<file path="config.mk">
export PLATFORM = ihp-sg13g2
export DESIGN_NAME = alu_seq_top
export DESIGN_NICKNAME = d
export VERILOG_FILES = /design/src/rtl/alu_seq_top.sv
export SDC_FILE = /design/constraint.sdc
export NUM_CORES = 1
export LEC_CHECK = 0
export BUFFER_PORTS_ARGS = -buffer_cell sg13g2_buf_2
export CAP_MARGIN = 20
export CORE_MARGIN = 20
export CORE_UTILIZATION = 57
export CTS_CLUSTER_DIAMETER = 40
export DETAILED_ROUTE_END_ITERATION = 8
export HOLD_SLACK_MARGIN = 0.05
export PLACE_DENSITY = 0.86
export SLEW_MARGIN = 5
export SYNTH_ARGS = -nofsm -noshare
export SYNTH_HDL_FRONTEND = slang
export SYNTH_SLANG_ARGS = --single-unit
</file>
<file path="constraint.sdc">
create_clock -name CLK -period 3.8 [get_ports CLK]
set_clock_uncertainty 0.15 [all_clocks]
set_input_delay 0.19 -clock CLK [delete_from_list [all_inputs] [get_ports CLK]]
set_output_delay 0.19 -clock CLK [all_outputs]
set_load 0.02 [all_outputs]
</file>
<file path="src/rtl/alu_seq_top.sv">
// Parametrised ALU: single-cycle add/sub/logic/compare/shift ops plus iterative
// shift-add multiply and restoring divide behind a valid/ready input handshake.
module alu_seq_top #(
    parameter int Op_Width = 16,
    parameter int Sh_Width = $clog2(Op_Width)
) (
    input  logic                CLK,
    input  logic                RST,
    input  logic [Op_Width-1:0] A,
    input  logic [Op_Width-1:0] B,
    input  logic [3:0]          ALU_FUN,
    input  logic                IN_VALID,
    output logic                IN_READY,
    output logic [Op_Width-1:0] RESULT,
    output logic [Op_Width-1:0] RESULT_HI,
    output logic                OUT_VALID,
    output logic                Carry_FLAG,
    output logic                Zero_FLAG,
    output logic                Neg_FLAG,
    output logic                Ovf_FLAG,
    output logic                Div0_FLAG
);
    localparam int W = Op_Width;
    localparam logic [3:0] OP_ADD = 4'b0000, OP_SUB = 4'b0001, OP_MUL = 4'b0010, OP_DIV = 4'b0011;
    localparam logic [3:0] OP_AND = 4'b0100, OP_OR  = 4'b0101, OP_NAND = 4'b0110, OP_NOR = 4'b0111;
    localparam logic [3:0] OP_NOP = 4'b1000, OP_EQ  = 4'b1001, OP_GT  = 4'b1010, OP_LT  = 4'b1011;
    localparam logic [3:0] OP_SRL = 4'b1100, OP_SLL = 4'b1101, OP_SRA = 4'b1110, OP_ROL = 4'b1111;
    localparam logic [W-1:0] ONE_W = {{(W-1){1'b0}}, 1'b1};
    localparam logic [Sh_Width-1:0] CNT_INIT = Sh_Width'(W - 1);

    typedef enum logic [1:0] {ST_IDLE = 2'b00, ST_MUL = 2'b01, ST_DIV = 2'b10} state_t;

    state_t              state_r, state_nx_s;
    logic                in_ready_r, out_valid_r;
    logic [W-1:0]        result_r, result_hi_r;
    logic                carry_r, zero_r, neg_r, ovf_r, div0_r;
    logic [W-1:0]        op_a_r, op_b_r, work_hi_r, work_lo_r;
    logic [Sh_Width-1:0] cnt_r;

    logic                accept_s, ld_s, ld_mul_s, step_en_s;
    logic                wr_en_s, wr_carry_s, wr_ovf_s, wr_div0_s;
    logic [W-1:0]        wr_res_s, wr_hi_s;
    logic [W-1:0]        sc_res_s, step_hi_s, step_lo_s;
    logic                sc_carry_s, sc_ovf_s;
    logic [W:0]          sum_s, diff_s, mul_sum_s, div_rs_s, div_diff_s;
    logic [2*W-1:0]      rol_s;
    logic [Sh_Width-1:0] sh_s;

    assign accept_s = IN_VALID && in_ready_r;
    assign sh_s     = B[Sh_Width-1:0];

    // Single-cycle datapath evaluated on the live operands
    always_comb begin
        sc_res_s   = '0;
        sc_carry_s = 1'b0;
        sc_ovf_s   = 1'b0;
        sum_s      = {1'b0, A} + {1'b0, B};
        diff_s     = {1'b0, A} - {1'b0, B};
        rol_s      = {A, A} << sh_s;
        case (ALU_FUN)
            OP_ADD: begin
                sc_res_s   = sum_s[W-1:0];
                sc_carry_s = sum_s[W];
                sc_ovf_s   = (A[W-1] == B[W-1]) && (sum_s[W-1] != A[W-1]);
            end
            OP_SUB: begin
                sc_res_s   = diff_s[W-1:0];
                sc_carry_s = diff_s[W];
                sc_ovf_s   = (A[W-1] != B[W-1]) && (diff_s[W-1] != A[W-1]);
            end
            OP_AND:  sc_res_s = A & B;
            OP_OR:   sc_res_s = A | B;
            OP_NAND: sc_res_s = ~(A & B);
            OP_NOR:  sc_res_s = ~(A | B);
            OP_EQ:   sc_res_s = (A == B) ? ONE_W : '0;
            OP_GT:   sc_res_s = (A > B) ? ONE_W : '0;
            OP_LT:   sc_res_s = (A < B) ? ONE_W : '0;
            OP_SRL:  sc_res_s = A >> sh_s;
            OP_SLL:  sc_res_s = A << sh_s;
            OP_SRA:  sc_res_s = W'($signed(A) >>> sh_s);
            OP_ROL:  sc_res_s = rol_s[2*W-1:W];
            default: sc_res_s = '0;
        endcase
    end

    // One iteration step: LSB-first shift-add for MUL, restoring subtract for DIV
    always_comb begin
        mul_sum_s  = {1'b0, work_hi_r} + {1'b0, op_a_r};
        div_rs_s   = {work_hi_r, work_lo_r[W-1]};
        div_diff_s = div_rs_s - {1'b0, op_b_r};
        step_hi_s  = work_hi_r;
        step_lo_s  = work_lo_r;
        if (state_r == ST_MUL) begin
            if (work_lo_r[0]) begin
                step_hi_s = mul_sum_s[W:1];
                step_lo_s = {mul_sum_s[0], work_lo_r[W-1:1]};
            end else begin
                step_hi_s = {1'b0, work_hi_r[W-1:1]};
                step_lo_s = {work_hi_r[0], work_lo_r[W-1:1]};
            end
        end else if (div_diff_s[W]) begin
            step_hi_s = div_rs_s[W-1:0];
            step_lo_s = {work_lo_r[W-2:0], 1'b0};
        end else begin
            step_hi_s = div_diff_s[W-1:0];
            step_lo_s = {work_lo_r[W-2:0], 1'b1};
        end
    end

    // Next-state and result-write decode
    always_comb begin
        state_nx_s = state_r;
        ld_s       = 1'b0;
        ld_mul_s   = 1'b0;
        step_en_s  = 1'b0;
        wr_en_s    = 1'b0;
        wr_res_s   = '0;
        wr_hi_s    = '0;
        wr_carry_s = 1'b0;
        wr_ovf_s   = 1'b0;
        wr_div0_s  = 1'b0;
        case (state_r)
            ST_IDLE: begin
                if (!accept_s) begin
                    state_nx_s = ST_IDLE;
                end else if (ALU_FUN == OP_MUL) begin
                    state_nx_s = ST_MUL;
                    ld_s       = 1'b1;
                    ld_mul_s   = 1'b1;
                end else if (ALU_FUN == OP_DIV && B != '0) begin
                    state_nx_s = ST_DIV;
                    ld_s       = 1'b1;
                end else if (ALU_FUN == OP_DIV) begin
                    // Divide by zero short-circuits like a single-cycle op
                    wr_en_s   = 1'b1;
                    wr_res_s  = '1;
                    wr_hi_s   = A;
                    wr_div0_s = 1'b1;
                end else begin
                    wr_en_s    = 1'b1;
                    wr_res_s   = sc_res_s;
                    wr_carry_s = sc_carry_s;
                    wr_ovf_s   = sc_ovf_s;
                end
            end
            ST_MUL, ST_DIV: begin
                step_en_s = 1'b1;
                if (cnt_r == '0) begin
                    state_nx_s = ST_IDLE;
                    wr_en_s    = 1'b1;
                    wr_res_s   = step_lo_s;
                    wr_hi_s    = step_hi_s;
                    wr_ovf_s   = (state_r == ST_MUL) && (step_hi_s != '0);
                end else begin
                    state_nx_s = state_r;
                end
            end
            default: state_nx_s = ST_IDLE;
        endcase
    end

    // State, operand latches and iteration registers
    always_ff @(posedge CLK or negedge RST) begin
        if (!RST) begin
            state_r   <= ST_IDLE;
            op_a_r    <= '0;
            op_b_r    <= '0;
            work_hi_r <= '0;
            work_lo_r <= '0;
            cnt_r     <= '0;
        end else begin
            state_r <= state_nx_s;
            if (ld_s) begin
                op_a_r    <= A;
                op_b_r    <= B;
                work_hi_r <= '0;
                work_lo_r <= ld_mul_s ? B : A;
                cnt_r     <= CNT_INIT;
            end else if (step_en_s) begin
                work_hi_r <= step_hi_s;
                work_lo_r <= step_lo_s;
                cnt_r     <= cnt_r - Sh_Width'(1);
            end else begin
                cnt_r <= cnt_r;
            end
        end
    end

    // Registered outputs; results and flags hold until the next write
    always_ff @(posedge CLK or negedge RST) begin
        if (!RST) begin
            in_ready_r  <= 1'b0;
            out_valid_r <= 1'b0;
            result_r    <= '0;
            result_hi_r <= '0;
            carry_r     <= 1'b0;
            zero_r      <= 1'b0;
            neg_r       <= 1'b0;
            ovf_r       <= 1'b0;
            div0_r      <= 1'b0;
        end else begin
            in_ready_r  <= (state_nx_s == ST_IDLE);
            out_valid_r <= wr_en_s;
            if (wr_en_s) begin
                result_r    <= wr_res_s;
                result_hi_r <= wr_hi_s;
                carry_r     <= wr_carry_s;
                zero_r      <= (wr_res_s == '0);
                neg_r       <= wr_res_s[W-1];
                ovf_r       <= wr_ovf_s;
                div0_r      <= wr_div0_s;
            end else begin
                result_r <= result_r;
            end
        end
    end

    assign IN_READY   = in_ready_r;
    assign OUT_VALID  = out_valid_r;
    assign RESULT     = result_r;
    assign RESULT_HI  = result_hi_r;
    assign Carry_FLAG = carry_r;
    assign Zero_FLAG  = zero_r;
    assign Neg_FLAG   = neg_r;
    assign Ovf_FLAG   = ovf_r;
    assign Div0_FLAG  = div0_r;
endmodule
</file>
# After elaboration in Yosys (flattened, before gate mapping)
# Cells that the tools add are included.
# classes
addsub,5
mul,0
div_mod_pow,0
magnitude_cmp,2
n_eq_ne,21
shift,4
mux,65
n_bitwise,4
reduce_logical,14
# ops
op,n
2-to-1 mux 16 bit,20
one-hot mux 16 bit (13 select lines),1
one-hot mux 16 bit (2 select lines),2
adder 16 x 16 -> 17 bit,2
inverter 16 bit,2
nonzero test 16 bit,2
<< shifter 32 x 4 -> 32 bit,1
2-to-1 mux 1 bit,31
== test 4 bit (second input constant),7
subtractor 16 x 16 -> 17 bit,1
subtractor 17 x 16 -> 17 bit,1
AND 16 bit,1
== test 16 bit,1
== test 4 x 3 -> 1 bit (second input constant),4
greater-than comparator 16 bit,1
zero test 16 bit,1
< comparator 16 bit,1
bitwise OR 16 bit,1
<< shifter 16 x 4 -> 16 bit,1
>> shifter 16 x 4 -> 16 bit,1
>>> shifter 16 x 4 -> 16 bit,1
== test 4 x 2 -> 1 bit (second input constant),2
zero test 4 bit,2
2-to-1 mux 2 bit,4
other kinds (13),24
# totals
reg_bits,109
latchBits,0
ramBits,0
rom_bits,0
inputBits,39
wordCells,130
n_memories,0

# Depth between registers and ports, before layout
# Gate-level depths: netlist (run 1).
# depth
ltp_word,9
mapped_depth,17
depth_no_buf,12

# Least setup slack after synthesis (run 1)
# Ideal clock, no wire load.
# synth_timing
kind,flip-flop to flip-flop
from,register op_b_r[2]
to,"register ovf_r, in the netlist Ovf_FLAG"
arrival_ps,2035
setup_slack_ps,1493
path_stages_with_launch,17
period_less_slack_ps,2307
cell_sequence,dfrbpq_1 -> buf_16 -> nand2b_2 -> a221oi_1 -> a21o_2 -> buf_8 -> nand3_1 -> and3_1 -> buf_8 -> buf_16 -> a22oi_1 -> nand4_1 -> or4_1 -> or4_1 -> nor4_2 -> and4_1 -> o21ai_1
# synth_between
elab_chain_len,7
# synth_lines
item,line_no,rtl
from (decl),37,"logic [W-1:0] op_a_r, op_b_r, work_hi_r, work_lo_r;"
from (signal assigned),167,op_b_r <= '0;
from (signal assigned),175,op_b_r <= B;
subtractor 17 x 16 -> 17 bit,90,"div_diff_s = div_rs_s - {1'b0, op_b_r};"
2-to-1 mux 16 bit,101,end else if (div_diff_s[W]) begin
2-to-1 mux 16 bit,93,if (state_r == ST_MUL) begin
nonzero test 16 bit,153,wr_ovf_s = (state_r == ST_MUL) && (step_hi_s != '0);
logical AND 1 bit,153,
2-to-1 mux 1 bit,148,if (cnt_r == '0) begin
one-hot mux 1 bit (2 select lines),122,case (state_r)
to (signal assigned),210,ovf_r <= wr_ovf_s;
to (decl),36,"logic carry_r, zero_r, neg_r, ovf_r, div0_r;"
# No other way between the ends.
# A chain may end at the register's enable or synchronous reset.

# Final worst setup path (run 1)
# layout_timing
from,register work_hi_r[0]
to,"register ovf_r, in the netlist Ovf_FLAG"
# layout_between
elab_chain_len,7
elab_cells_between_ends,9
cone_classes,add/sub: 2; mux: 5; reduce/logical: 2
# layout_lines
item,line_no,rtl
from (decl),37,
from (signal assigned),180,work_hi_r <= step_hi_s;
subtractor 17 x 16 -> 17 bit or adder 16 x 16 -> 17 bit (tied branches),"90, 88",
"2-to-1 mux 16 bit, on equally long branches","101, 94",
2-to-1 mux 16 bit *,93,
nonzero test 16 bit *,153,
logical AND 1 bit *,153,
2-to-1 mux 1 bit *,148,
one-hot mux 1 bit (2 select lines) *,122,
# Every way passes the cells marked *; elsewhere a longest branch is shown, timed or not.

==> results.toml, run 1 <==
[timing]
finalCriticalPeriod_ns = 2.99
worstMarginPinSlew_ns = 0.550
hold_viol = 0
drv_fanout = 1
slew_headroom = 0.781
worst_slack_ns = 0.808
finalSetupViolCount = 0
setup_tns_ns = 0
finalMaxSlewViolations = 0
period_share = 0.787
max_freq_mhz = 334
rsz0062_at_grt = "no"
fin_hold_ws_ns = 0.0764

[final_layout]
layout.nets = 1789
diodes = 0
final_layout_size_suffix_gt1_frac = 0.0736
syn2layout_area_growth_pct = 1.72

[logic_synthesis]
yosys.area.top_type_share = 0.241
synth_commonest_cells = "nand2_1, o21ai_1, buf_1"
synth_ff_type = "dfrbpq_1"
syn_nets = 1759
synth_area_leaders = "dfrbpq_1, nand2_1, o21ai_1"
synth_most_common_cell = "nand2_1"
syn_area_mm2 = 0.0220
yosysWarnings = 1
seq_area_frac_synth = 0.241
synthCells = 1720
synth_area_leader_cell = "dfrbpq_1"
ys_types = 44
synth_area_per_cell_um2 = 12.8
ys_ff_latch = 108

[placed_design]
hpwl_um = 46200
globalplace.congestion = 0.551
io_buffers = 77
place_ws_ns = 0.838

[power_and_ir_drop]
p_sw_frac = 0.377
p_seq_frac = 0.388
p_int_mw = 3.98
power_density_mw_per_mm2 = 286
p_comb_frac = 0.461
ir_worst_vdd_uv = 4050
power_switching_mw = 2.41
p_clk_frac = 0.151
leakage_nw = 1080

[cts]
clk_pin_slew_ns = 0.03
cts_resized = 0
clkSinkCount = 108
clock_latency_ns = 0.30
htree_levels = 4
tritoncts = "done"
cts-root-buf = "buf_8"
max-clock-path-buffers = 2
cts_inserted_buffers = 17

[floorplanning]
start_util = 0.582
nWellTaps = 0
num_rows = 51
die_area_mm2 = 0.0559
die_x_um = 236
coreArea_mm2 = 0.0378
die_h_um = 236
io_pins = 78

[worst_setup_path]
cp.required_ns = 3.83
crit_type = "reg2reg"
timing.critical_path.to_type = "flop"
crit_fanout = 8
crit_path_start_kind = "flop"
rrSetupSlack_ns = 0.81
cp_data_arrival_time_ns = 3.02

[min_path]
min_path_type = "in2reg"

[status]
outcome = "finished with violations"
failed_checks = "max-fanout violations"

[global_route]
overflow = 0
grt_max_degree = 17
grt_use_total = 0.132
grt_pass1_vias = 12300
grt_pass1_wl_um = 85800
antenna_found_initial = 0

[run]
maxCapViolCount = 0

[drt]
dr.pass1.iters = 5
drt_iter0_drc = 1237
routed_wl_um = 56600
drc = 0
wire_per_inst_um = 32.3
num_vias = 13400
post_drt_via_cell_ratio = 7.67
ant_nets = 0
-- layout make-up --
type	instances	area (µm²)
fillers	2075	15400
inverters	60	336
repair buffers	249	1990
flip-flops and latches	108	5290
clock inverters	4	21.8
clock buffers	17	749
multi-input cells	1314	14000
-- repair_timing --
action | CTS | global route
setup buffers | 0 | 0
hold endpoints to repair | 10 | 0
hold buffers | 5 | 0
-- worst paths after layout --
check	end	depth (start not counted)	from
setup / recovery	Ovf_FLAG	14	work_hi_r[0]
hold / removal	work_lo_r[4]	3	B[4]
setup reg to reg	Ovf_FLAG	14	work_hi_r[0]
hold reg to reg	RESULT[11]	2	RESULT[11]
max in group asynchronous	work_lo_r[7]	6	RST
min in group asynchronous	work_hi_r[7]	2	RST
-- metrics by stage --
stage	std cells	cell area (µm²)	utilization	power [mW]
6_report	1752	22400	0.593	6.39
3_5_place_dp	1726	21500	0.570	5.33
2_1_floorplan	1720	22000	-	4.94
4_1_cts	1752	22400	0.593	6.32
3_3_place_gp	1726	21500	0.570	5.21
5_1_grt	1752	22400	0.593	6.71
-- layer usage --
metal / up-vias / GRT usage / routed length [µm]
Metal5: - / 0.000751 / 432
Metal4: 46 / 0.0138 / 7170
Metal3: 1083 / 0.202 / 24100
Metal2: 6240 / 0.327 / 24900
Metal1: 6071 / - / -
-- cells in the final DEF (no fill, tap or decap), types with 4 or more instances in the layout --
cell,n
nand2b_1,44
nor2b_1,30
dlygate4sd3_1,5
buf_2,78
nor4_2,4
a21o_1,42
nor2_1,110
and3_1,18
xor2_1,27
nand3b_1,11
buf_1,166
nor3_2,4
inv_2,5
or2_1,30
buf_16,16
nand3_1,73
nor3_1,34
nand2_1,223
a22oi_1,59
mux4_1,15
dfrbpq_1,108
a21oi_1,110
a221oi_1,40
nor4_1,19
xnor2_1,62
o21ai_1,167
inv_1,59
mux2_1,81
a21oi_2,4
or3_1,14
and2_1,34
and4_1,6
nand4_1,26
or4_1,10
-- sequential cells by signal, summed over array words and instances, names as in the netlist, 2 cells and up --
signal and cells:
RESULT_HI 16, state_r 2, work_hi_r 16, op_b_r 16, work_lo_r 16, cnt_r 4
op_a_r 16, RESULT 16
-- kinds of logic after synthesis --
family	count (synthesis)	share of synthesized area
flops	108	0.241
compound gates	423	0.197
mux	99	0.0956
buf+inv	298	0.124
simple gates	703	0.284
xor+xnor	89	0.0588
-- power by group through the flow --
stage | logic [mW] | registers (mW) | clock network, mW
floorplan | 2.61 | 2.33 | 0
global placement | 2.75 | 2.46 | 0
detailed placement | 2.85 | 2.48 | 0
CTS | 2.88 | 2.47 | 0.970
global route | 3.19 | 2.52 | 1.01
finish | 2.95 | 2.48 | 0.964
-- worst max-delay path: stages (launching register included) --
cell	delay (ns)
dfrbpq_1	0.20
buf_1	0.16
nor2b_1	0.08
a221oi_1	0.19
a21o_2	0.20
nand3_1	0.16
o21ai_1	0.32
buf_1	0.24
or4_2	0.14
nand4_1	0.16
or4_1	0.26
or4_1	0.18
nor4_2	0.15
and4_1	0.20
o21ai_1	0.07
Power figures use the tool's default switching activity.
==> run 2: changes to the inputs <==
clock period = 2.78 ns   (was 3.8 ns; I/O delays follow)
==> results.toml, run 2 (synthesized netlist as in run 1, its figures left out) <==
[placed_design]
hpwl_um = 46900
io_buffers = 77
globalplace.congestion = 0.597

[power_and_ir_drop]
p_clk_frac = 0.149
power_switching_mw = 3.29
p_seq_frac = 0.386
leakage_nw = 1060
power_density_mw_per_mm2 = 386
p_sw_frac = 0.373
ir_worst_vdd_uv = 7040
p_comb_frac = 0.465
p_int_mw = 5.53

[min_path]
min_path_type = "in2async"

[final_layout]
layout.nets = 1834
syn2layout_area_growth_pct = 3.92
diodes = 0
postLayoutCoreUtil = 0.605
layout_common_cells = "nand2_1, buf_1, o21ai_1"
layout_commonest_cell = "nand2_1"
final_layout_size_suffix_gt1_frac = 0.0796

[timing]
worstMarginPinSlew_ns = 0.470
finalCriticalPeriod_ns = 2.65
finalSetupViolCount = 0
slew_headroom = 0.813
hold_viol = 0
period_share = 0.953
setup_tns_ns = 0
rsz0062_at_grt = "no"
drv_fanout = 1
finalMaxSlewViolations = 0
max_freq_mhz = 378

[floorplanning]
num_rows = 51
nWellTaps = 0
coreArea_mm2 = 0.0378
die_x_um = 236
start_util = 0.582
io_pins = 78
die_area_mm2 = 0.0559
die_h_um = 236

[cts]
cts-root-buf = "buf_8"
clkSinkCount = 108
htree_levels = 4
max-clock-path-buffers = 2
cts_inserted_buffers = 17
clock_latency_ns = 0.31
clk_pin_slew_ns = 0.03
tritoncts = "done"

[worst_setup_path]
crit_fanout = 8
crit_type = "reg2reg"
cp.required_ns = 2.81
cp_data_arrival_time_ns = 2.68
timing.critical_path.to_type = "flop"
rr_worst_depth = 13
crit_path_start_kind = "flop"

[drt]
num_vias = 13500
post_drt_via_cell_ratio = 7.50
wire_per_inst_um = 31.8
routed_wl_um = 57100
drc = 0
ant_nets = 0
dr.pass1.iters = 4
drt_iter0_drc = 1366

[global_route]
overflow = 0
grt_pass1_wl_um = 86300
grt_max_degree = 17
antenna_found_initial = 0
grt_pass1_vias = 12200
grt_use_total = 0.134

[status]
failed_checks = "max-fanout violations"
outcome = "finished with violations"

[run]
maxCapViolCount = 0
## run 2: cell count changes in the layout (fill, tap and decap cells not counted), sizes merged
cell | previous run | this run
buf | 261 | 300
dlygate4sd3 | 5 | 11
## run 2: metrics by stage
step                power, mW  hold WS, ns  std cells  cell area (µm²)  setup WS (ns)
global placement         7.21        0.134       1762            21900          0.195
floorplan                6.75       0.0860       1720            22000          0.473
detailed placement       7.36        0.131       1762            21900          0.141
finish                   8.82       0.0833       1797            22900          0.132
CTS                      8.72       0.0632       1794            22800         0.0346
global route             9.27       0.0756       1797            22900         0.0260
## run 2: worst paths after layout
| kind | startpoint | end | slack, ns |
|---|---|---|---|
| max in group asynchronous | RST | work_lo_r[12] | 1.74 |
| worst min register to register | Zero_FLAG | Zero_FLAG | 0.15 |
| worst min-delay path | RST | op_b_r[7] | 0.08 |
| min in group CLK | B[12] | op_b_r[12] | 0.09 |
| worst max-delay path | work_hi_r[12] | Ovf_FLAG | 0.13 |
| worst max register to register | work_hi_r[12] | Ovf_FLAG | 0.13 |
## run 2: what timing repair did
item | CTS | global route
endpoints found under the hold margin | 13 | 0
endpoints found under the setup margin | 0 | 3
resized for setup | 0 | 3
setup buffers | 0 | 3
hold buffers | 11 | 0
## run 2: area by class of cell
cell class	count	area, µm²
Timing Repair Buffer	294	2470
Fill cell	2002	14900
Multi-Input combinational cell	1314	14000
Clock buffer	17	749
Inverter	60	336
Clock inverter	4	21.8
Sequential cell	108	5290
## run 2: critical path: stages (launching register included)
cell,delay (ns)
dfrbpq_1,0.27
xor2_1,0.17
nor4_2,0.08
a221oi_1,0.29
and2_1,0.16
and3_1,0.13
buf_1,0.16
or4_2,0.16
nand4_1,0.13
or4_1,0.25
or4_1,0.18
nor4_2,0.13
and4_1,0.19
o21ai_1,0.07
## run 2: power groups by stage
stage / Combinational [mW] / Clock, mW / Sequential (mW)
4_1_cts: 4.00 / 1.33 / 3.39
3_3_place_gp: 3.83 / 0 / 3.38
6_report: 4.10 / 1.31 / 3.41
5_1_grt: 4.43 / 1.38 / 3.46
2_1_floorplan: 3.57 / 0 / 3.18
3_5_place_dp: 3.95 / 0 / 3.41
## run 2: metal layers
| layer | share of wire | wire (µm) | track usage | vias to the layer above |
|---|---|---|---|---|
| Metal5 | 0.0052 | 297 | 0 | - |
| Metal4 | 0.13 | 7590 | 0.0197 | 33 |
| Metal3 | 0.42 | 24200 | 0.200 | 1048 |
| Metal2 | 0.44 | 25000 | 0.332 | 6220 |
| Metal1 | - | - | - | 6175 |
==> run 3: changes to the inputs <==
CTS_BUF_LIST = sg13g2_buf_16   (was unset)
==> results.toml, run 3 (synthesized netlist as in run 1, its figures left out) <==
[status]
outcome = "finished with violations"
failed_checks = "max-fanout violations"

[worst_setup_path]
r2r-end = "Ovf_FLAG"
crit_fanout = 7
critPathSlowestCell = "dlygate4sd3_1"
path_delay_family = "simple AND/OR/NAND/NOR gates"
worstPathCellList = "dlygate4sd3_1 -> buf_2 -> nand2b_2 -> o21ai_1 -> nand3b_1 -> buf_1 -> a21oi_2 -> a22oi_1 -> nor2_1 -> mux2_1 -> a21oi_1 -> or4_1 -> a22oi_1 -> nand4_1 -> o21ai_1"
rrSetupSlack_ns = 0.14
cp.required_ns = 2.72
timing.critical_path.to_type = "flop"
reg2reg_from = "work_hi_r[12]"
crit_type = "in2reg"
rr_worst_depth = 13
cp_data_arrival_time_ns = 2.70
crit_path_start_kind = "input pin"
max_stage_delay_ns = 0.36
path_buf_inv = 3

[timing]
worstMarginPinSlew_ns = 0.467
max_freq_mhz = 362
setup_tns_ns = 0
finalSetupViolCount = 0
finalCriticalPeriod_ns = 2.76
slew_headroom = 0.814
finalMaxSlewViolations = 0
period_share = 0.993
hold_viol = 0
drv_fanout = 1

[final_layout]
final_layout_size_suffix_gt1_frac = 0.0801
layout_common_cells = "nand2_1, buf_1, o21ai_1"
syn2layout_area_growth_pct = 3.75
diodes = 0
fillerInstances = 2010
layout_commonest_cell = "nand2_1"
postLayoutCoreUtil = 0.604
layout.nets = 1834

[drt]
drc = 0
drt_iter0_drc = 1412
ant_nets = 0
post_drt_via_cell_ratio = 7.57
wire_per_inst_um = 31.9
dr.pass1.iters = 5
routed_wl_um = 57300
num_vias = 13600

[cts]
cts_inserted_buffers = 17
clk_pin_slew_ns = 0.03
htree_levels = 4
cts-root-buf = "buf_16"
clock_latency_ns = 0.22
max-clock-path-buffers = 2
clkSinkCount = 108
tritoncts = "done"

[min_path]
hold_depth = 2
hold_end = "op_b_r[6]"
min_from = "B[6]"
min_path_type = "in2reg"

[floorplanning]
die_area_mm2 = 0.0559
nWellTaps = 0
num_rows = 51
start_util = 0.582
die_h_um = 236
coreArea_mm2 = 0.0378
io_pins = 78
die_x_um = 236

[global_route]
grt_max_degree = 17
grt_pass1_vias = 12200
antenna_found_initial = 0
grt_pass1_wl_um = 86300
overflow = 0
grt_use_total = 0.134

[placed_design]
hpwl_um = 46900
globalplace.congestion = 0.597
io_buffers = 77

[power_and_ir_drop]
ir_worst_vdd_uv = 7050
leakage_nw = 1060
power_density_mw_per_mm2 = 388

[run]
maxCapViolCount = 0
run 3: metal layers:
metal	routed length, µm	vias to the layer above	track usage
Metal5	456	-	0
Metal2	25200	6281	0.331
Metal1	-	6183	-
Metal4	7620	58	0.0212
Metal3	24000	1084	0.199
run 3: worst max-delay path by stage:
| stage | cells past startpoint | to | slack [ns] | from |
|---|---|---|---|---|
| final | 15 | Zero_FLAG | 0.02 | A[0] |
| after global routing | 15 | Zero_FLAG | -0.1 | A[0] |
| after CTS | 16 | Zero_FLAG | 0.13 | B[5] |
| after detailed placement | 17 | Zero_FLAG | 0.14 | B[0] |
| after global placement | 17 | Zero_FLAG | 0.20 | B[0] |
| after floorplan | 16 | Ovf_FLAG | 0.47 | op_b_r[2] |
run 3: where the power goes:
group          internal, mW  total, mW  switching [mW]
combinational          1.71       4.10            2.39
clock                 0.886       1.34           0.449
sequential             2.95       3.41           0.462
run 3: cell type report:
type,instances,area [µm²],area share
clock inverter,4,21.8,0.000954
inverter,60,336,0.0147
multi-input combinational,1314,14000,0.613
timing repair buffer,294,2410,0.106
clock buffer,17,771,0.0338
sequential,108,5290,0.232
run 3: timing repair:
item / CTS / global route
hold endpoints to repair: 6 / 0
setup buffers: 0 / 9
setup endpoints to repair: 0 / 2
gates resized for setup: 0 / 3
hold buffers: 5 / 0
run 3: through the flow:
step	hold WS (ns)	cell area, µm²	total power, mW	worst slack (ns)	std cells
global route	0.0666	22800	9.29	-0.0976	1797
finish	0.0716	22800	8.84	0.0199	1797
detailed placement	0.131	21900	7.36	0.141	1762
floorplan	0.0860	22000	6.75	0.473	1720
CTS	0.0542	22700	8.73	0.132	1788
global placement	0.134	21900	7.21	0.195	1762
